$ cat config.mk
export PLATFORM = asap7
export DESIGN_NAME = fifo_status_flat
export DESIGN_NICKNAME = d
export VERILOG_FILES = /design/src/rtl/fifo_pkg.sv /design/src/rtl/fifo_status_if.sv /design/src/rtl/fifo_sticky_flag.sv /design/src/rtl/fifo_status.sv /design/src/flat_wrapper.sv
export SDC_FILE = /design/constraint.sdc
export NUM_CORES = 1
export LEC_CHECK = 0
export BUFFER_PORTS_ARGS = -buffer_cell BUFx4_ASAP7_75t_R
export CAP_MARGIN = 5
export CORE_MARGIN = 1
export CORE_UTILIZATION = 47
export CORNER = TC
export DETAILED_ROUTE_END_ITERATION = 12
export MAX_ROUTING_LAYER = M5
export PLACE_DENSITY = 0.85
export SLEW_MARGIN = 20
export SYNTH_ARGS = -nofsm -noshare
export SYNTH_HDL_FRONTEND = slang
export SYNTH_SLANG_ARGS = --single-unit
$ cat constraint.sdc
# times in ps, capacitances in fF
create_clock -name clk -period 295 [get_ports clk]
set_clock_uncertainty 10 [all_clocks]
set_input_delay 29.5 -clock clk [delete_from_list [all_inputs] [get_ports clk]]
set_output_delay 29.5 -clock clk [all_outputs]
set_load 5 [all_outputs]
$ cat src/rtl/fifo_pkg.sv
// Shared FIFO sizing constants and the occupancy-step helper.
// The pointer stages reuse the same constants.
package fifo_pkg;
  localparam int ADDR_W       = 4;
  localparam int DEPTH        = 2 ** ADDR_W;
  localparam int CNT_W        = ADDR_W + 1;
  localparam int AF_LEVEL_DEF = 12;
  localparam int AE_LEVEL_DEF = 2;

  typedef logic [CNT_W-1:0] cnt_t;

  // Accepted requests move the count by one. Simultaneous accepts cancel out.
  function automatic cnt_t cnt_step(input cnt_t cnt, input logic wa, input logic ra);
    cnt_t res;
    case ({wa, ra})
      2'b10:   res = cnt + CNT_W'(1);
      2'b01:   res = cnt - CNT_W'(1);
      default: res = cnt;
    endcase
    return res;
  endfunction
endpackage

$ cat src/rtl/fifo_status_if.sv
// Request/status bundle between the FIFO control stages and fifo_status.
// The fifo_peak signal exists only when FIFO_STATUS_PEAK_EN is defined.
interface fifo_status_if;
  import fifo_pkg::*;

  logic wr_req;
  logic rd_req;
  logic err_clr;
  cnt_t fifo_count;
  logic fifo_empty;
  logic fifo_full;
  logic fifo_almost_empty;
  logic fifo_almost_full;
  logic fifo_overflow;
  logic fifo_underflow;
`ifdef FIFO_STATUS_PEAK_EN
  cnt_t fifo_peak;
`endif

  modport master (
    output wr_req, rd_req, err_clr,
    input  fifo_count, fifo_empty, fifo_full, fifo_almost_empty,
    input  fifo_almost_full, fifo_overflow, fifo_underflow
`ifdef FIFO_STATUS_PEAK_EN
    , input fifo_peak
`endif
  );

  modport slave (
    input  wr_req, rd_req, err_clr,
    output fifo_count, fifo_empty, fifo_full, fifo_almost_empty,
    output fifo_almost_full, fifo_overflow, fifo_underflow
`ifdef FIFO_STATUS_PEAK_EN
    , output fifo_peak
`endif
  );
endinterface

$ cat src/rtl/fifo_sticky_flag.sv
// Sticky error bit: set has priority over clear.
module fifo_sticky_flag (
  input  logic clk,
  input  logic rst_edge_n,
  input  logic set,
  input  logic clr,
  output logic flag
);
  logic flag_r;

  // Hold the flag until cleared; a same-cycle set keeps it high.
  always_ff @(posedge clk) begin
    if (!rst_edge_n) begin
      flag_r <= 1'b0;
    end else if (set) begin
      flag_r <= 1'b1;
    end else if (clr) begin
      flag_r <= 1'b0;
    end else begin
      flag_r <= flag_r;
    end
  end

  assign flag = flag_r;
endmodule

$ cat src/rtl/fifo_status.sv
// FIFO occupancy counter with registered level flags and sticky overflow/underflow.
// Optional peak-occupancy tracking is enabled with FIFO_STATUS_PEAK_EN.
module fifo_status
  import fifo_pkg::*;
#(
  parameter int AF_LEVEL = AF_LEVEL_DEF,
  parameter int AE_LEVEL = AE_LEVEL_DEF
) (
  input  logic         clk,
  input  logic         rst_edge_n,
  fifo_status_if.slave bus
);
  cnt_t cnt_r;
  cnt_t cnt_nxt_s;
  logic empty_r;
  logic full_r;
  logic aempty_r;
  logic afull_r;
  logic wa_s;
  logic ra_s;
  logic ovf_s;
  logic unf_s;

  // Gate requests with the registered flags so the count saturates at 0 and DEPTH.
  always_comb begin
    wa_s      = bus.wr_req & ~full_r;
    ra_s      = bus.rd_req & ~empty_r;
    cnt_nxt_s = cnt_step(cnt_r, wa_s, ra_s);
  end

  // Count and level flags update together from the next count.
  always_ff @(posedge clk) begin
    if (!rst_edge_n) begin
      cnt_r    <= {CNT_W{1'b0}};
      empty_r  <= 1'b1;
      full_r   <= 1'b0;
      aempty_r <= 1'b1;
      afull_r  <= 1'b0;
    end else begin
      cnt_r    <= cnt_nxt_s;
      empty_r  <= (cnt_nxt_s == CNT_W'(0));
      full_r   <= (cnt_nxt_s == CNT_W'(DEPTH));
      aempty_r <= (cnt_nxt_s <= CNT_W'(AE_LEVEL));
      afull_r  <= (cnt_nxt_s >= CNT_W'(AF_LEVEL));
    end
  end

  fifo_sticky_flag u_ovf (
    .clk        (clk),
    .rst_edge_n (rst_edge_n),
    .set        (bus.wr_req & full_r),
    .clr        (bus.err_clr),
    .flag       (ovf_s)
  );

  fifo_sticky_flag u_unf (
    .clk        (clk),
    .rst_edge_n (rst_edge_n),
    .set        (bus.rd_req & empty_r),
    .clr        (bus.err_clr),
    .flag       (unf_s)
  );

`ifdef FIFO_STATUS_PEAK_EN
  cnt_t peak_r;
  cnt_t peak_nxt_s;

  // Clearing restarts the peak from the occupancy being entered this cycle.
  always_comb begin
    peak_nxt_s = peak_r;
    if (bus.err_clr) begin
      peak_nxt_s = cnt_nxt_s;
    end else if (cnt_nxt_s > peak_r) begin
      peak_nxt_s = cnt_nxt_s;
    end else begin
      peak_nxt_s = peak_r;
    end
  end

  // Peak register.
  always_ff @(posedge clk) begin
    if (!rst_edge_n) begin
      peak_r <= {CNT_W{1'b0}};
    end else begin
      peak_r <= peak_nxt_s;
    end
  end

  assign bus.fifo_peak = peak_r;
`endif

  assign bus.fifo_count        = cnt_r;
  assign bus.fifo_empty        = empty_r;
  assign bus.fifo_full         = full_r;
  assign bus.fifo_almost_empty = aempty_r;
  assign bus.fifo_almost_full  = afull_r;
  assign bus.fifo_overflow     = ovf_s;
  assign bus.fifo_underflow    = unf_s;
endmodule

$ cat src/flat_wrapper.sv
// flat-port wrapper written by rule: the top's interface ports become plain ports
module fifo_status_flat import fifo_pkg::*;
#(
  parameter int AF_LEVEL = AF_LEVEL_DEF,
  parameter int AE_LEVEL = AE_LEVEL_DEF
)
  (clk, rst_edge_n, bus_wr_req, bus_rd_req, bus_err_clr, bus_fifo_count, bus_fifo_empty, bus_fifo_full, bus_fifo_almost_empty, bus_fifo_almost_full, bus_fifo_overflow, bus_fifo_underflow);
  fifo_status_if bus_i ();
  input  logic clk;
  input  logic rst_edge_n;
  input wire logic [$bits(bus_i.wr_req)-1:0] bus_wr_req;
  input wire logic [$bits(bus_i.rd_req)-1:0] bus_rd_req;
  input wire logic [$bits(bus_i.err_clr)-1:0] bus_err_clr;
  output wire logic [$bits(bus_i.fifo_count)-1:0] bus_fifo_count;
  output wire logic [$bits(bus_i.fifo_empty)-1:0] bus_fifo_empty;
  output wire logic [$bits(bus_i.fifo_full)-1:0] bus_fifo_full;
  output wire logic [$bits(bus_i.fifo_almost_empty)-1:0] bus_fifo_almost_empty;
  output wire logic [$bits(bus_i.fifo_almost_full)-1:0] bus_fifo_almost_full;
  output wire logic [$bits(bus_i.fifo_overflow)-1:0] bus_fifo_overflow;
  output wire logic [$bits(bus_i.fifo_underflow)-1:0] bus_fifo_underflow;
  assign bus_i.wr_req = bus_wr_req;
  assign bus_i.rd_req = bus_rd_req;
  assign bus_i.err_clr = bus_err_clr;
  assign bus_fifo_count = bus_i.fifo_count;
  assign bus_fifo_empty = bus_i.fifo_empty;
  assign bus_fifo_full = bus_i.fifo_full;
  assign bus_fifo_almost_empty = bus_i.fifo_almost_empty;
  assign bus_fifo_almost_full = bus_i.fifo_almost_full;
  assign bus_fifo_overflow = bus_i.fifo_overflow;
  assign bus_fifo_underflow = bus_i.fifo_underflow;
  fifo_status #(.AF_LEVEL(AF_LEVEL), .AE_LEVEL(AE_LEVEL)) u_core (.clk(clk), .rst_edge_n(rst_edge_n), .bus(bus_i));
endmodule
==> Yosys cells after proc, flatten, opt, wreduce, memory -nomap -nowiden <==
Cells that the tools add are included.
{ "totals": {"elab_cells": 27, "output_inout_bits": 11, "ram_bits": 0, "mem_count": 0, "latchBits": 0, "romBits": 0, "ff_bits": 11, "input_bits": 5} }
{ "classes": {"muxes": 4, "eq_ne": 3, "order_cmp": 2, "n_div": 0, "n_shift": 0, "n_bitwise": 6, "n_mul": 0, "n_reduce_logical": 3, "add_sub_neg": 2} }
{ "op_table": {"columns": ["op", "count"], "rows": [
  ["$pmux W5 S2", 1],
  ["$add A5 B1 Y5 const B", 1],
  ["$eq A5 B5 Y1 const B", 1],
  ["$ge A5 B4 Y1 const B", 1],
  ["$le A5 B2 Y1 const B", 1],
  ["$logic_not A5 Y1", 1],
  ["$sub A5 B1 Y5 const B", 1],
  ["$and A1 B1 Y1", 4],
  ["$reduce_bool A2 Y1", 2],
  ["$mux W1", 3],
  ["$eq A2 B1 Y1 const B", 1],
  ["$eq A2 B2 Y1 const B", 1],
  ["$not A1 Y1", 2]
]} }

==> Logic depth before layout (Yosys ltp) <==
Gate-level depths: netlist of run 1.
{ "logic_depth": {"ltp_word": 5, "ltp_mapped": 8, "mapped_depth_nobuf": 8} }

==> Hierarchy <==
Synthesis of run 1 repeated with hierarchy kept, for this count alone.
{ "unflattened": {"cells_unflattened": 68, "hier_area_um2": 9.244} }
{ "by_module_without_submodules": {"columns": ["module", "seq_area_each_um2", "area_per_inst_um2", "cells_each", "instances"], "rows": [
  ["fifo_status", 2.624, 8.194, 60, 1],
  ["fifo_sticky_flag", 0.292, 0.525, 4, 2]
]} }

==> Least setup slack after synthesis of run 1 <==
OpenSTA, ideal clock, no wires.
{ "synth_timing": {"path_type": "flip-flop to flip-flop", "from": "reg u_core.cnt_r[0] (netlist: u_core.bus.fifo_count[0])", "to": "reg u_core.full_r (netlist: u_core.bus.fifo_full)", "path_stages_with_launch": 8, "setup_time_ps": 20.5, "arrival_time_ps": 298.5, "path_slack_ps": -34.0, "synth_period_minus_slack_ps": 329.0, "path_buffers": 0, "required_time_ps": 264.5, "path_cell_list": "DFFHQNx1 -> INVx1 -> FAx1 -> INVx1 -> AND4x1 -> OR4x1 -> AND3x2 -> AND4x2"} }
{ "synth_via": {"elab_chain_len": 3, "elab_cells_between_ends": 4, "cone_classes": "2 x add/sub; 1 x eq/ne; 1 x mux"} }
{ "synth_lines": {"columns": ["item", "line", "source"], "rows": [
  ["from (decl)", "fifo_status.sv:13", "cnt_t cnt_r;"],
  ["from (signal assigned)", "fifo_status.sv:34", "cnt_r <= {CNT_W{1'b0}};"],
  ["from (signal assigned)", "fifo_status.sv:40", "cnt_r <= cnt_nxt_s;"],
  ["$sub A5 B1 Y5 or $add A5 B1 Y5 (tied branches)", "fifo_pkg.sv:17, fifo_pkg.sv:16", null],
  ["$pmux W5 S2 *", "fifo_pkg.sv:15", "case ({wa, ra})"],
  ["$eq A5 B5 Y1 *", "fifo_status.sv:42", "full_r <= (cnt_nxt_s == CNT_W'(DEPTH));"],
  ["to (signal assigned)", "fifo_status.sv:42", null],
  ["to (decl)", "fifo_status.sv:16", "logic full_r;"]
]} }
Mark *: on every way between the ends. The rest lies on a longest branch, timed or not.
A chain may end at the register's enable or synchronous reset.

==> Worst setup path in the final report of run 1 <==
{ "layout_timing": {"from": "reg u_core.empty_r (netlist: u_core.bus.fifo_empty)", "to": "reg u_core.full_r (netlist: u_core.bus.fifo_full)"} }
{ "layout_via": {"elab_chain_len": 5, "elab_cells_between_ends": 6, "cone_classes": "3 x eq/ne; 1 x mux; 2 x bitwise"} }
{ "layout_lines": {"columns": ["item", "line", "source"], "rows": [
  ["from (decl)", "fifo_status.sv:15", "logic empty_r;"],
  ["from (signal assigned)", "fifo_status.sv:41", "empty_r <= (cnt_nxt_s == CNT_W'(0));"],
  ["$not A1 Y1 *", "fifo_status.sv:27", "ra_s = bus.rd_req & ~empty_r;"],
  ["$and A1 B1 Y1 *", "fifo_status.sv:27", null],
  ["$eq A2 B1 Y1 or $eq A2 B2 Y1 (tied branches)", "fifo_pkg.sv:15", null],
  ["$pmux W5 S2 *", "fifo_pkg.sv:15", null],
  ["$eq A5 B5 Y1 *", "fifo_status.sv:42", null]
]} }
Marked as above.

==> impl_metrics.yaml, run 1 <==
critical_path:
  critPathArrivalTime_ps: 330
  cp_cell_sequence: "AND2x4, AND2x4, FAx1, INVx1, AND3x1, AO32x1, XNOR2x2, AND4x2"
  reg2reg_depth: 8
  timing.rr.start: "u_core.bus.fifo_empty"
  cp-end-kind: "flip-flop"
  path_delay_family: "simple AND/OR/NAND/NOR gates"
  crit_path_start: "u_core.bus.fifo_empty"
  cp-endpoint: "u_core.bus.fifo_full"
  path_common_cell: "AND2x4"
  crit_type: "flip-flop to flip-flop"
  critical_path_buf_inv_count: 1
  max_stage_delay_ps: 58
  critPathSlowestCell: "DFFHQNx1"
  cp_max_fo: 4
  r2r_slack_ps: -17
  cp.depth: 8
  critPathRequiredTime_ps: 313
  worstSetupStartpointType: "flip-flop"
  r2r_end: "u_core.bus.fifo_full"
clock_network:
  cts_resized: 0
  clk_latency_ps: 41
  clock_sinks: 11
  cts-root-buf: "BUFx2"
  clock_path_buffers: 2
  cts_buffers: 3
  h-tree-depth: 1
  clk_pin_slew_ps: 24
  cts_tree: "done"
floorplanning:
  die_h_microns: 6.382
  ioPinCount: 16
  fp-row-count: 15
  fp.dieW_microns: 6.382
  start_util: 0.5158
  dieArea_sq_um: 40.73
  core_sq_um: 17.50
global_routing:
  grt_pass1_wl_microns: 277
  grt_pass1_vias: 680
  overflow: 0
  track_usage: 0.07068
  grt_max_degree: 10
sta:
  setup_violations: 6
  finalMaxSlewViolations: 0
  worstMarginPinSlew_ps: 70.27
  worst_slack_ps: -17.10
  maxSlewHeadroom: 0.7804
  hold_viol: 0
  rsz0062_at_grt: "yes"
  finalCritPeriodShare: 1.058
  finalSetupTns_ps: -48.84
  timing.fmax_mhz: 3204
  period_minus_slack_ps: 312.1
  holdWs_ps: 9.212
routing:
  dr_wl_m3_microns: 79
  viasPerCell: 5.516
  drt-m2-wl_microns: 65
  dr_total_vias: 706
  drtIter0Drc: 3
  dr.pass1.iters: 2
  drt_wl_total_microns: 166
  wire_per_inst_microns: 1.297
  drc_errors: 0
  wl_m4_microns: 14
  antenna_left: 0
place:
  dp_hpwl_microns: 132.9
  io_buffers: 15
  dp_slack_ps: -10.11
  place_congestion: 0.5160
status:
  outcome: "complete, but fails checks"
  violations: "setup timing"
synth:
  synth_cell_types: 24
  yosysTopAreaCell: "DFFHQNx1"
  synthTopCellsByArea: "DFFHQNx1 (36%), AND2x2 (7.8%), XNOR2x2 (7.1%)"
  syn_nets: 76
  yosysWarnings: 1
  ys_seq_area_frac: 0.3554
  netlist.area_leader.share: 0.3554
  synth-async-reset-ratio: 0
  synth_seq_cells: 11
  netlist_instances: 70
  synthesis.area_sq_um: 9.025
  synthFlopType: "DFFHQNx1"
  avgSynthCellArea_sq_um: 0.1289
finish:
  antenna_cells: 0
  drive_gt1_frac: 0.5510
  area_growth_pct: 39.90
  utilization: 0.7217
  nets: 105
job:
  timing.max_cap.violations: 0
pwr:
  p_leak_nw: 11.72
  power_density_nw_per_um2: 13450
  ir_worst_vdd_v: 0.004250
hold_path:
  hp-class: "input port to flip-flop"
-- synth_stat cells, types with 2 or more instances --
| master | number |
|---|---|
| OA211x2 | 3 |
| AO31x2 | 2 |
| AND2x2 | 8 |
| NAND2x1 | 6 |
| DFFHQNx1 | 11 |
| OR4x1 | 2 |
| XNOR2x2 | 4 |
| NOR2x1 | 2 |
| INVx1 | 14 |
| AND4x2 | 2 |
| AO22x1 | 3 |
-- what timing repair did --
action,4_1_cts,5_1_grt
pin swaps,2,5
setup buffers,1,1
hold buffers,0,0
endpoints found under the setup margin,5,6
-- how the worst min path moves through the flow --
stage,from,end,slack [ps],cells after the start
5_1_grt,rst_edge_n,u_core.bus.fifo_count[0],9,2
4_1_cts,rst_edge_n,u_core.bus.fifo_count[0],10,2
2_1_floorplan,rst_edge_n,u_core.bus.fifo_count[0],23,1
6_report,rst_edge_n,u_core.bus.fifo_count[0],9,2
3_5_place_dp,rst_edge_n,u_core.bus.fifo_count[0],56,2
3_3_place_gp,rst_edge_n,u_core.bus.fifo_count[0],56,2
-- final cells by class --
type,instances,area (sq um)
timing repair buffer,24,2.318
clock buffer,4,0.2916
multi-input combinational,44,5.205
fill,82,4.870
inverter,15,0.7144
tap,30,0.8748
sequential,11,3.222
-- stage by stage --
step	instances	instance area [sq um]	total power, mW
after floorplan	70	9.142	0.1177
after global placement	122	12.16	0.1401
after detailed placement	122	12.16	0.1404
after CTS	127	12.54	0.1689
after global routing	128	12.63	0.1747
final	128	12.63	0.1698
-- cell families (layout without fill, tap and decap cells) --
logic type / after synthesis / after routing / synth area share
AND/OR/NAND/NOR: 27 / 27 / 0.2924
AO/OA/AOI/OAI: 12 / 12 / 0.1842
buffers and inverters: 15 / 43 / 0.07431
adder cells (fa/ha/maj): 1 / 1 / 0.02262
flip-flops: 11 / 11 / 0.3554
XOR/XNOR: 4 / 4 / 0.07108
-- sequential cells by signal, summed over array words and instances (netlist names) --
| signal | flops |
|---|---|
| u_core.bus.fifo_count | 5 |
| u_core.bus.fifo_full | 1 |
| u_core.bus.fifo_empty | 1 |
| u_core.bus.fifo_almost_full | 1 |
| u_core.bus.fifo_almost_empty | 1 |
| u_core.u_ovf.flag | 1 |
| u_core.u_unf.flag | 1 |
-- report_power, final --
part / leakage, nW / total [mW] / switching [mW] / internal, mW
Combinational: 8.93 / 0.0816 / 0.0417 / 0.0399
Sequential: 2.52 / 0.0590 / 0.00444 / 0.0545
Clock: 0.273 / 0.0292 / 0.0155 / 0.0137
-- routing by layer --
layer | up-vias | share of wire | track usage
M1 | 288 | - | -
M2 | 356 | 0.39 | 0.1150
M3 | 49 | 0.48 | 0.1040
M4 | 13 | 0.084 | 0.01939
M5 | 0 | 0.036 | 0.02815
M6 | 0 | 0 | -
M7 | - | 0 | -
-- layout by cell type (no fill, tap or decap), types with 2 or more instances in the layout --
master    synthesis  layout
BUFx4             0      15
INVx1            14      12
DFFHQNx1         11      10
BUFx3             0       9
AND2x2            8       7
NAND2x1           6       6
XNOR2x2           4       4
BUFx2             0       4
AO22x1            3       3
OA211x2           3       3
INVx2             1       2
AND2x4            1       2
NOR2x1            2       2
OR4x1             2       2
AND4x2            2       2
AO31x2            2       2
Power figures use the tool's default switching activity.
==> run 2, diff against run 1 <==
--- a/config.mk
+++ b/config.mk
@@ -8,11 +8,11 @@
 export BUFFER_PORTS_ARGS = -buffer_cell BUFx4_ASAP7_75t_R
 export CAP_MARGIN = 5
 export CORE_MARGIN = 1
-export CORE_UTILIZATION = 47
+export CORE_UTILIZATION = 56
 export CORNER = TC
 export DETAILED_ROUTE_END_ITERATION = 12
 export MAX_ROUTING_LAYER = M5
-export PLACE_DENSITY = 0.85
+export PLACE_DENSITY = 0.93
 export SLEW_MARGIN = 20
 export SYNTH_ARGS = -nofsm -noshare
 export SYNTH_HDL_FRONTEND = slang
==> constraint.sdc (replaced) <==
# times in ps, capacitances in fF
create_clock -name clk -period 400 [get_ports clk]
set_clock_uncertainty 10 [all_clocks]
set_input_delay 40 -clock clk [delete_from_list [all_inputs] [get_ports clk]]
set_output_delay 40 -clock clk [all_outputs]
set_load 5 [all_outputs]
==> run 2 against run 1 <==
Against the previous run:
- the run now ends clean
- combinational power down 36%
- first-iteration DRC count increased to 4.0 times the previous value
- hold slack gained 11 ps
- cell count decreased by 8.6%
- sequential power decreased by 24%
- die area shrank 11%
- non-clock buffer count decreased by 9
- critical path depth unchanged
- utilization up 6.1 points
- clock power decreased by 29%
- fmax is 3.5% lower
- cell area shrank 7.6%
- largest cell class unchanged
- largest power group unchanged
==> impl_metrics.yaml, run 2 (same netlist as run 1, synthesis figures left out) <==
status:
  outcome: "finished, final reports clean"
global_routing:
  grt_max_degree: 10
  track_usage: 0.07449
  overflow: 0
  grt_pass1_vias: 642
  grt_pass1_wl_microns: 253
routing:
  wire_per_inst_microns: 1.265
  viasPerCell: 5.615
  dr.pass1.iters: 2
  drc_errors: 0
  dr_total_vias: 657
  antenna_left: 0
  drtIter0Drc: 12
  drt_wl_total_microns: 148
critical_path:
  worstSetupStartpointType: "flip-flop"
  crit_type: "flip-flop to flip-flop"
  timing.rr.start: "u_core.bus.fifo_full"
  cp-end-kind: "flip-flop"
  r2r_end: "u_core.bus.fifo_full"
  reg2reg_depth: 8
  critPathArrivalTime_ps: 344
  r2r_slack_ps: 77
  cp_max_fo: 5
  critPathRequiredTime_ps: 421
finish:
  largest_reg_flops: 5
  final_cell_mix: "BUFx4 (15), INVx1 (14), DFFHQNx1 (11)"
  layout_commonest_cell: "BUFx4"
  area_growth_pct: 29.24
  fin_area_sq_um: 11.66
  antenna_cells: 0
  drive_gt1_frac: 0.4719
  nets: 96
floorplanning:
  fp-row-count: 14
  ioPinCount: 16
  start_util: 0.6057
  dieArea_sq_um: 36.17
  fp.dieW_microns: 6.014
  die_h_microns: 6.014
  core_sq_um: 14.90
sta:
  finalSetupTns_ps: 0
  rsz0062_at_grt: "no"
  hold_viol: 0
  setup_violations: 0
  worst_slack_ps: 76.67
  timing.fmax_mhz: 3093
  finalCritPeriodShare: 0.8083
  period_minus_slack_ps: 323.3
  finalMaxSlewViolations: 0
  worstMarginPinSlew_ps: 68.00
  holdWs_ps: 20.32
  maxSlewHeadroom: 0.7875
clock_network:
  cts_resized: 0
  h-tree-depth: 1
  cts_buffers: 3
  clk_pin_slew_ps: 20
  holdBufCountCts: 0
  clock_path_buffers: 2
  clock_sinks: 11
  clk_latency_ps: 40
  cts_setup_buffers: 0
  cts_tree: "done"
  cts-root-buf: "BUFx2"
hold_path:
  hp-class: "input port to flip-flop"
  hp-start: "rst_edge_n"
  min_path_cells: 2
  min_to: "u_core.bus.fifo_full"
place:
  placed_area_sq_um: 11.37
  dp_slack_ps: 74.03
  io_buffers: 15
  place_congestion: 0.5585
  dp_hpwl_microns: 122.5
pwr:
  ir_worst_vdd_v: 0.002205
  p_leak_nw: 10.16
  p_total_uw: 117.9
  power_density_nw_per_um2: 10100
job:
  timing.max_cap.violations: 0
-- run 2: metrics by stage --
stage                     std cells  utilization
after floorplan                  70            -
after global placement          113       0.7632
after detailed placement        113       0.7632
after CTS                       117       0.7828
after global routing            117       0.7828
final                           117       0.7828
-- run 2: layout make-up --
type	instances	area, sq um
Inverter	15	0.6707
Multi-Input combinational cell	44	5.147
Timing Repair Buffer	15	1.531
Clock buffer	4	0.2916
Tap cell	28	0.8165
Fill cell	76	3.237
Sequential cell	11	3.208
-- run 2: per-layer routing --
metal / vias up / wire (microns) / part of all wire / global-route usage
M3: 45 / 67 / 0.45 / 0.1088
M5: 0 / 6 / 0.041 / 0.02481
M6: 0 / 0 / 0 / -
M7: - / 0 / 0 / -
M4: 9 / 14 / 0.095 / 0.02654
M1: 270 / - / - / -
M2: 333 / 59 / 0.40 / 0.1197
-- run 2: power by group --
group / total, mW / internal [mW] / leakage [nW] / switching (mW)
logic: 0.0524 / 0.0244 / 7.42 / 0.0280
clock network: 0.0208 / 0.0101 / 0.273 / 0.0107
registers: 0.0446 / 0.0401 / 2.46 / 0.00455
-- run 2: worst max-delay path by stage --
stage	start	to	slack, ps	depth (start not counted)
after floorplan	u_core.bus.fifo_count[0]	u_core.bus.fifo_full	71	7
after global placement	bus_wr_req	u_core.bus.fifo_full	78	9
after detailed placement	bus_wr_req	u_core.bus.fifo_full	74	9
after CTS	u_core.bus.fifo_full	u_core.bus.fifo_full	80	8
after global routing	u_core.bus.fifo_full	u_core.bus.fifo_full	66	8
final	u_core.bus.fifo_full	u_core.bus.fifo_full	77	8
-- run 2: worst max-delay path, stage by stage, from the launching register on --
cell and delay [ps]:
DFFHQNx1 60, NAND2x1 31, AND2x2 29, FAx1 29, INVx1 26, AND4x1 34, OR4x1 23, AND3x2 36
AND4x2 36
==> run 3, diff against run 2 <==
--- a/config.mk
+++ b/config.mk
@@ -8,11 +8,11 @@
 export BUFFER_PORTS_ARGS = -buffer_cell BUFx4_ASAP7_75t_R
 export CAP_MARGIN = 5
 export CORE_MARGIN = 1
-export CORE_UTILIZATION = 56
+export CORE_UTILIZATION = 47
 export CORNER = TC
 export DETAILED_ROUTE_END_ITERATION = 12
 export MAX_ROUTING_LAYER = M5
-export PLACE_DENSITY = 0.93
+export PLACE_DENSITY = 0.85
 export SLEW_MARGIN = 20
 export SYNTH_ARGS = -nofsm -noshare
 export SYNTH_HDL_FRONTEND = slang
==> constraint.sdc (replaced) <==
# times in ps, capacitances in fF
create_clock -name clk -period 280 [get_ports clk]
set_clock_uncertainty 10 [all_clocks]
set_input_delay 28 -clock clk [delete_from_list [all_inputs] [get_ports clk]]
set_output_delay 28 -clock clk [all_outputs]
set_load 5 [all_outputs]
==> run 3 against run 2 <==
Against the previous run:
- wire length increased by 16%
- largest power group unchanged
- global-route usage decreased by 0.11 points
- fmax increased by 7.1%
- the flow now finishes with violations (setup timing)
- combinational power increased by 74%
- cell count increased by 12%
- register-to-register slack got worse by 98 ps
- non-clock buffer count increased by 12
- utilization decreased by 4.0 points
- sequential share of layout area decreased by 2.7 points
- total power increased by 56%
- flip-flop and latch count unchanged
==> impl_metrics.yaml, run 3 (same netlist as run 1, synthesis figures left out) <==
clock_network:
  clk_pin_slew_ps: 23
  clock_sinks: 11
  cts_buffers: 3
  cts-root-buf: "BUFx2"
  clock_path_buffers: 2
  cts_tree: "done"
  clk_latency_ps: 41
  holdBufCountCts: 0
  h-tree-depth: 1
critical_path:
  critical_path_buf_inv_count: 1
  critPathArrivalTime_ps: 320
  path_delay_family: "simple AND/OR/NAND/NOR gates"
  worstSetupStartpointType: "flip-flop"
  crit_path_start: "u_core.bus.fifo_empty"
  critPathRequiredTime_ps: 298
  cp_cell_sequence: "AND2x4, AND2x4, FAx1, BUFx3, AND4x2, OR4x1, AND3x4, AND4x2"
  cp.depth: 8
  cp_max_fo: 3
  crit_type: "flip-flop to flip-flop"
  max_stage_delay_ps: 58
  timing.rr.start: "u_core.bus.fifo_empty"
  reg2reg_depth: 8
  cp-end-kind: "flip-flop"
  critPathSlowestCell: "DFFHQNx1"
finish:
  drive_gt1_frac: 0.5644
  layout_commonest_cell: "BUFx4"
  largest_reg_flops: 5
  multi_input_area_sq_um: 5.307
  nets: 108
  nFillCells: 91
  regArea_sq_um: 3.222
  fin_area_sq_um: 12.99
  final_cell_mix: "BUFx4 (15), INVx1 (12), BUFx3 (12)"
  antenna_cells: 0
  area_growth_pct: 43.94
hold_path:
  min_path_cells: 2
  hp-class: "input port to flip-flop"
  hp-start: "rst_edge_n"
sta:
  rsz0062_at_grt: "yes"
  holdWs_ps: 8.609
  finalMaxSlewViolations: 0
  period_minus_slack_ps: 301.8
  worstMarginPinSlew_ps: 64.51
  worst_slack_ps: -21.82
  maxSlewHeadroom: 0.7984
  finalCritPeriodShare: 1.078
  finalSetupTns_ps: -84.55
  setup_violations: 6
  timing.fmax_mhz: 3313
  hold_viol: 0
place:
  placed_area_sq_um: 12.42
  io_buffers: 15
  dp_hpwl_microns: 145.3
  place_congestion: 0.5238
floorplanning:
  start_util: 0.5158
  fp-row-count: 15
  ioPinCount: 16
  core_sq_um: 17.50
  dieArea_sq_um: 40.73
  die_h_microns: 6.382
  fp.dieW_microns: 6.382
routing:
  drt_wl_total_microns: 172
  dr.pass1.iters: 2
  drc_errors: 0
  drtIter0Drc: 4
  viasPerCell: 5.237
  dr_total_vias: 686
  wire_per_inst_microns: 1.313
  antenna_left: 0
global_routing:
  grt_pass1_vias: 694
  track_usage: 0.07340
  grt_max_degree: 10
  overflow: 0
  grt_pass1_wl_microns: 286
status:
  outcome: "complete, but fails checks"
  violations: "setup timing"
pwr:
  power_density_nw_per_um2: 14120
  ir_worst_vdd_v: 0.003658
  p_total_uw: 183.4
  p_leak_nw: 12.17
job:
  timing.max_cap.violations: 0
==> run 3: worst paths after layout <==
| kind | end | slack, ps |
|---|---|---|
| min | u_core.bus.fifo_count[0] | 9 |
| max reg2reg | u_core.bus.fifo_full | -22 |
| min reg2reg | u_core.u_unf.flag | 71 |
| max | u_core.bus.fifo_full | -22 |
==> run 3: repair_timing <==
action / 4_1_cts / 5_1_grt
cloned: 0 / 0
setup buffers: 2 / 0
gates resized for setup: 1 / 0
pin swaps: 4 / 4
endpoints found under the setup margin: 6 / 6
==> run 3: per-stage QoR <==
step	instances	util	setup WS [ps]
finish	131	0.7425	-21.82
global route	131	0.7425	-29.01
floorplan	70	-	-24.63
detailed placement	125	0.7100	-26.35
global placement	125	0.7100	-17.81
CTS	131	0.7425	-19.05
==> run 3: layout make-up <==
type,instances,share of cell area
clock buffer,4,0.02245
inverter,15,0.05499
multi-input combinational,44,0.4085
sequential,11,0.2480
tap,30,0.06734
timing repair buffer,27,0.1987
==> run 3: report_power, final <==
part	total, mW	internal (mW)	switching (mW)
clock network	0.0301	0.0145	0.0156
logic	0.0912	0.0459	0.0453
registers	0.0621	0.0575	0.00456
==> run 3: per-layer routing <==
layer  global-route usage  up-vias  routed length, microns
M4                0.02449       10                      14
M7                      -        -                       0
M3                 0.1187       38                      87
M6                      -        0                       0
M5                0.01773        0                       2
M2                 0.1127      344                      67
M1                      -      294                       -
